`src/rtl/mips_pkg.sv`:
```
// Shared MIPS definitions: opcode field values, link register index,
// fetch FSM encoding and word size.
package mips_pkg;

  localparam int unsigned XLEN       = 32;
  localparam int unsigned WORD_BYTES = 4;

  // instr[31:26] values consumed by the control decoder
  localparam logic [5:0] OP_R   = 6'b000000;
  localparam logic [5:0] OP_LW  = 6'b100011;
  localparam logic [5:0] OP_SW  = 6'b101011;
  localparam logic [5:0] OP_BEQ = 6'b000100;
  localparam logic [5:0] OP_J   = 6'b000010;
  localparam logic [5:0] OP_JAL = 6'b000011;

  localparam logic [4:0] LINK_REG = 5'd31;

  typedef enum logic [1:0] {
    S_BOOT = 2'd0,
    S_REQ  = 2'd1,
    S_HOLD = 2'd2,
    S_ERR  = 2'd3
  } fetch_state_e;

endpackage

```
`src/rtl/mips_npc_calc.sv`:
```
// Next-PC calculation from resolved branch/jump outcomes (combinational).
//  in : ex_valid, ex_branch, ex_zero, ex_jump, ex_jal, ex_pc_plus4, ex_imm, ex_target
//  out: redirect_c (take the new PC), npc_c (redirect target)
module mips_npc_calc
  import mips_pkg::*;
(
  input  logic            ex_valid,
  input  logic            ex_branch,
  input  logic            ex_zero,
  input  logic            ex_jump,
  input  logic            ex_jal,
  input  logic [XLEN-1:0] ex_pc_plus4,
  input  logic [15:0]     ex_imm,
  input  logic [25:0]     ex_target,
  output logic            redirect_c,
  output logic [XLEN-1:0] npc_c
);

  logic            take_jump;
  logic            take_branch;
  logic [XLEN-1:0] br_off;

  // jal is a jump that also links
  assign take_jump   = ex_jump | ex_jal;
  assign take_branch = ex_branch & ex_zero;
  assign redirect_c  = ex_valid & (take_jump | take_branch);

  assign br_off = {{14{ex_imm[15]}}, ex_imm, 2'b00};

  // Jump wins over branch; branch add wraps at 32 bits
  assign npc_c = take_jump ? {ex_pc_plus4[31:28], ex_target, 2'b00}
                           : ex_pc_plus4 + br_off;

endmodule

```
`src/rtl/mips_fetch_unit.sv`:
```
// Instruction fetch stage: owns the PC, fetches over a req/ack handshake,
// holds the word for decode and redirects on resolved branch/jump/jal.
//  imem_req/imem_addr/imem_ack/imem_rdata : instruction memory handshake
//  if_valid/if_ready/if_instr/if_pc/if_pc_plus4 : handoff to decode
//  ex_*      : resolution of the executing control-flow instruction
//  link_we/link_addr/link_data : $ra write for jal
//  fetch_err : sticky memory timeout flag
module mips_fetch_unit
  import mips_pkg::*;
#(
  parameter logic [31:0] RESET_PC   = 32'h0000_0000,
  parameter int unsigned WAIT_LIMIT = 16
) (
  input  logic        clk,
  input  logic        rst_n,
  output logic        imem_req,
  output logic [31:0] imem_addr,
  input  logic        imem_ack,
  input  logic [31:0] imem_rdata,
  output logic        if_valid,
  input  logic        if_ready,
  output logic [31:0] if_instr,
  output logic [31:0] if_pc,
  output logic [31:0] if_pc_plus4,
  input  logic        ex_valid,
  input  logic        ex_branch,
  input  logic        ex_zero,
  input  logic        ex_jump,
  input  logic        ex_jal,
  input  logic [31:0] ex_pc_plus4,
  input  logic [15:0] ex_imm,
  input  logic [25:0] ex_target,
  output logic        link_we,
  output logic [4:0]  link_addr,
  output logic [31:0] link_data,
  output logic        fetch_err
);

  localparam int unsigned WCW = $clog2(WAIT_LIMIT + 1);

  fetch_state_e    state_q, state_d;
  logic [31:0]     pc_q, pc_d;
  logic [WCW-1:0]  wait_q, wait_d;
  logic            drop_q, drop_d;
  logic            req_d, valid_d, err_d;
  logic [31:0]     addr_d, instr_d, ifpc_d, ifpc4_d;
  logic            redirect_c;
  logic [31:0]     npc_c;

  mips_npc_calc u_npc (
    .ex_valid    (ex_valid),
    .ex_branch   (ex_branch),
    .ex_zero     (ex_zero),
    .ex_jump     (ex_jump),
    .ex_jal      (ex_jal),
    .ex_pc_plus4 (ex_pc_plus4),
    .ex_imm      (ex_imm),
    .ex_target   (ex_target),
    .redirect_c  (redirect_c),
    .npc_c       (npc_c)
  );

  assign link_addr = LINK_REG;

  // Next-state and next-output logic. S_REQ has an issue cycle (req low,
  // address loaded from pc) followed by the wait cycles with req high.
  always_comb begin
    state_d = state_q;
    pc_d    = pc_q;
    wait_d  = wait_q;
    drop_d  = drop_q;
    req_d   = imem_req;
    addr_d  = imem_addr;
    valid_d = 1'b0;
    instr_d = if_instr;
    ifpc_d  = if_pc;
    ifpc4_d = if_pc_plus4;
    err_d   = fetch_err;

    unique case (state_q)
      S_BOOT: state_d = S_REQ;

      S_REQ: begin
        if (!imem_req) begin
          req_d  = 1'b1;
          addr_d = pc_q;
          wait_d = '0;
          // Request already launched at the old pc: mark it stale
          if (redirect_c) begin
            drop_d = 1'b1;
            pc_d   = npc_c;
          end
        end else if (imem_ack) begin
          req_d  = 1'b0;
          wait_d = '0;
          if (drop_q || redirect_c) begin
            drop_d = 1'b0;
            if (redirect_c) pc_d = npc_c;
          end else begin
            instr_d = imem_rdata;
            ifpc_d  = pc_q;
            ifpc4_d = pc_q + 32'(WORD_BYTES);
            pc_d    = pc_q + 32'(WORD_BYTES);
            valid_d = 1'b1;
            state_d = S_HOLD;
          end
        end else if (wait_q == WCW'(WAIT_LIMIT - 1)) begin
          req_d   = 1'b0;
          err_d   = 1'b1;
          state_d = S_ERR;
        end else begin
          wait_d = wait_q + WCW'(1);
          // Address must not move mid-request; retarget after the ack
          if (redirect_c) begin
            drop_d = 1'b1;
            pc_d   = npc_c;
          end
        end
      end

      S_HOLD: begin
        valid_d = 1'b1;
        if (redirect_c) begin
          pc_d    = npc_c;
          valid_d = 1'b0;
          state_d = S_REQ;
        end else if (if_ready) begin
          valid_d = 1'b0;
          state_d = S_REQ;
        end
      end

      S_ERR: begin
        req_d   = 1'b0;
        valid_d = 1'b0;
        err_d   = 1'b1;
      end

      default: state_d = S_BOOT;
    endcase
  end

  // State and registered outputs
  always_ff @(posedge clk or negedge rst_n) begin
    if (!rst_n) begin
      state_q     <= S_BOOT;
      pc_q        <= RESET_PC;
      wait_q      <= '0;
      drop_q      <= 1'b0;
      imem_req    <= 1'b0;
      imem_addr   <= RESET_PC;
      if_valid    <= 1'b0;
      if_instr    <= '0;
      if_pc       <= '0;
      if_pc_plus4 <= '0;
      fetch_err   <= 1'b0;
      link_we     <= 1'b0;
      link_data   <= '0;
    end else begin
      state_q     <= state_d;
      pc_q        <= pc_d;
      wait_q      <= wait_d;
      drop_q      <= drop_d;
      imem_req    <= req_d;
      imem_addr   <= addr_d;
      if_valid    <= valid_d;
      if_instr    <= instr_d;
      if_pc       <= ifpc_d;
      if_pc_plus4 <= ifpc4_d;
      fetch_err   <= err_d;
      // Link write is independent of fetch state
      link_we     <= ex_valid & ex_jal;
      if (ex_valid && ex_jal) link_data <= ex_pc_plus4;
    end
  end

endmodule

```
`config.mk`:
```
export PLATFORM = asap7
export DESIGN_NAME = mips_fetch_unit
export DESIGN_NICKNAME = d
export VERILOG_FILES = /design/src/rtl/mips_pkg.sv /design/src/rtl/mips_npc_calc.sv /design/src/rtl/mips_fetch_unit.sv
export SDC_FILE = /design/constraint.sdc
export NUM_CORES = 1
export LEC_CHECK = 0
export ABC_AREA = 1
export BUFFER_PORTS_ARGS = -buffer_cell BUFx3_ASAP7_75t_R
export CAP_MARGIN = 20
export CELL_PAD_IN_SITES_DETAIL_PLACEMENT = 1
export CELL_PAD_IN_SITES_GLOBAL_PLACEMENT = 2
export CORE_MARGIN = 2
export CORE_UTILIZATION = 32
export CORNER = TC
export DETAILED_ROUTE_END_ITERATION = 8
export GPL_TIMING_DRIVEN = 1
export PLACE_DENSITY_LB_ADDON = 0.1
export RECOVER_POWER = 25
export SYNTH_ARGS = -nofsm -noshare
export SYNTH_HDL_FRONTEND = slang
export SYNTH_SLANG_ARGS = --single-unit
export TNS_END_PERCENT = 100
```
`constraint.sdc`:
```
# times in ps, capacitances in fF
create_clock -name clk -period 350 [get_ports clk]
set_clock_uncertainty 5 [all_clocks]
set_input_delay 70 -clock clk [delete_from_list [all_inputs] [get_ports clk]]
set_output_delay 70 -clock clk [all_outputs]
set_load 0.5 [all_outputs]
```
==> metrics.csv <==
stage,metric,value,unit
status,status,finished with violations,
status,violations,slew limit,
logic_synthesis,synth.top_cell.area_share,0.392,
sta,fin_crit,335,ps
floorplanning,rows,90,
logic_synthesis,seq_area_frac_synth,0.392,
logic_synthesis,syn_area,195,um2
routing,drt_iter0_markers,214,
clock_network,h-tree-depth,1,
setup_path,worstSetupPathType,reg2reg,
clock_network,clk_pin_slew,16,ps
global_route,overflow,0,
routing,dr.pass1.iters,4,
final_layout,n_antenna_cell,0,
power_and_ir_drop,p_leak,186,nW
setup_path,rr_endpoint,pc_q[30],
sta,worst_slack,15.1,ps
final_layout,drive_gt1_frac,0.320,
sta,rsz0062_at_grt,no,
sta,worstMarginPinSlew,423,ps
logic_synthesis,synthArstFlopShare,1.00,
floorplanning,initial_core_util,0.326,
logic_synthesis,ys.warnings.count,1,
hold_path,hold_path.startpoint,ex_pc_plus4[19],
global_route,grt_max_degree,71,
routing,wire_per_inst,2.46,um
clock_network,cts_tree,done,
flow_run,max_cap_violations,0,
placement,numPortBuffers,278,
placement,dpl.cell_count,2274,
logic_synthesis,synth-seq-cells,202,
clock_network,clkLatencyLatePin,85,ps
clock_network,cts_made_buffers,15,
global_route,busiest_layer,M2,
logic_synthesis,yosysTopAreaCell,DFFASRHQNx1,
final_layout,final_cell_count_no_fill,2319,
floorplanning,die_x,28.7,um
logic_synthesis,yosysMostFrequentCell,INVx1,
sta,fmax,2.99,GHz
clock_network,clk_path_buf_depth,3,
logic_synthesis,synthTopCellsByArea,"DFFASRHQNx1 (39%), AO21x1 (9.8%), NOR2x1 (7.1%)",
setup_path,r2r_cells,11,
final_layout,synthToLayoutAreaGrowth,28.0,%
sta,max_slew_margin,-0.322,
floorplanning,dieHeight,28.7,um
global_route,grt_pass1_vias,14400,
logic_synthesis,synth_cell_types,44,
sta,fin_crit_sh,0.957,
hold_path,hold_end,link_data[19],
final_layout,final_core_util,0.418,
setup_path,critPathCaptureType,register,
hold_path,whs_path_depth,2,
clock_network,cts_sinks,202,
routing,drc,0,
floorplanning,ios,284,
routing,viasPerCell,6.45,
global_route,grtUsagem4,0.0316,
power_and_ir_drop,ir_drop,3710,uV
power_and_ir_drop,p_per_area,14100,nW/um2
hold_path,min_path_type,in2reg,
setup_path,cp-start-kind,register,
routing,routed-wl-m4,487,um
logic_synthesis,avgSynthCellArea,0.129,um2
placement,hpwl,4640,um
placement,place_congestion,0.576,
routing,wl,5710,um
logic_synthesis,postSynthCellCount,1519,
setup_path,critPathMaxFanout,4,
setup_path,r2r_start,pc_q[2],
logic_synthesis,synth_ff_type,DFFASRHQNx1,
floorplanning,coreArea,598,um2
sta,setup_viol,0,
routing,wl_m2,2400,um
clock_network,ctsRootBufferMaster,BUFx8,
sta,final_hold_viol_count,0,
floorplanning,dieArea,824,um2
placement,dp_slack,-18.0,ps
logic_synthesis,ys_top_cells_by_count,"INVx1 (276), AO21x1 (218), DFFASRHQNx1 (202)",
global_route,grtUsageTotal,0.0818,
routing,via_count,15000,
final_layout,fin_nets,2247,
routing,m3_length,2580,um
routing,ant_nets,0,
global_route,grt_use_m2,0.191,
setup_path,r2r_slack,15,ps
setup_path,cp.required,406,ps
sta,maxSlewViolCount,71,
setup_path,worst_ep_arrival_time,391,ps
global_route,grt_use_m3,0.157,
global_route,grt_pass1_wl,8600,um
-- cell families (layout without fill, tap and decap cells) --
family	count (synthesis)	in the layout	synth area share
AOI/OAI and AO/OA	445	445	0.233
xor gates and xnor gates	81	81	0.0666
adders and majority gates	2	2	0.00172
buffers and inverters	365	779	0.101
DFF	202	202	0.392
other	1	207	0.000224
and+or+nand+nor	423	423	0.206
-- power breakdown --
part	internal, mW	switching, mW	total (mW)
sequential	1.01	0.142	1.15
clock	0.293	0.273	0.566
combinational	0.889	0.931	1.82
-- stage by stage --
stage	setup TNS (ps)	hold slack [ps]	total power [mW]	cell area [um2]
floorplan	0	43.8	2.33	204
global route	0	0.0703	3.71	250
detailed placement	-297	51.8	3.00	243
global placement	-165	51.5	2.98	243
finish	0	6.11	3.54	250
CTS	-0.566	0.0655	3.57	249
-- worst max-delay path, stage by stage, from the launching register on --
cell	delay (ps)
DFFASRHQNx1	66
INVx3	15
NAND2x2	15
NOR2x2	16
NAND2x2	19
NOR3x2	20
NAND3x2	33
BUFx6f	28
NOR3x2	15
XOR2x2	35
AO21x1	26
OAI21x1	14
-- routing by layer --
| layer | share of wire | vias up |
|---|---|---|
| M6 | 0 | 0 |
| M3 | 0.45 | 552 |
| M5 | 0.043 | 2 |
| M4 | 0.085 | 173 |
| M7 | 0 | - |
| M2 | 0.42 | 8423 |
| M1 | - | 5801 |
-- layout by cell type (no fill, tap or decap), drive strengths merged, types with 2 or more instances in the layout --
cell,count
OR4,4
OA21,37
AO32,4
OAI21,103
NAND3,3
AOI21,68
OAI22,2
NOR2,172
NOR3,11
XNOR2,28
TIEHI,207
AO21,218
AOI22,8
INV,298
OR3,10
DFFASRHQN,202
AND3,85
XOR2,53
AND2,33
BUF,481
AO221,2
NAND2,102
-- layout make-up --
type                    instances  area [um2]
flip-flops and latches        202        76.6
tie cells                     207        9.05
well taps                     180        5.25
fillers                      3951         348
multi-input cells             951        99.2
clock buffers                  18        4.72
clock inverters                 7       0.656
inverters                     291        13.0
repair buffers                463        41.6
-- what timing repair did --
action | in CTS | in global routing
hold buffers | 7 | 3
setup buffers | 2 | 8
gates resized for setup | 1 | 8
hold endpoints to repair | 29 | 3
pin swaps | 2 | 7
setup endpoints to repair | 2 | 30
-- flip-flops by register name (all words and copies together) (netlist names) --
name / flops
imem_req: 1
if_pc_plus4: 30
link_data: 32
if_instr: 32
imem_addr: 32
state_q: 2
if_pc: 32
if_valid: 1
link_we: 1
wait_q: 5
fetch_err: 1
drop_q: 1
pc_q: 32
-- worst max-delay path by stage --
| stage | from | end | slack, ps | cells past startpoint |
|---|---|---|---|---|
| 3_5_place_dp | ex_imm[15] | pc_q[30] | -18 | 15 |
| 4_1_cts | pc_q[2] | pc_q[30] | -0.6 | 11 |
| 3_3_place_gp | ex_imm[15] | pc_q[30] | -16 | 15 |
| 2_1_floorplan | pc_q[2] | pc_q[30] | 7 | 10 |
| 5_1_grt | pc_q[2] | if_pc_plus4[29] | 0.8 | 12 |
| 6_report | pc_q[2] | pc_q[30] | 15 | 11 |
Note: power is estimated with default switching activity, not from simulation.
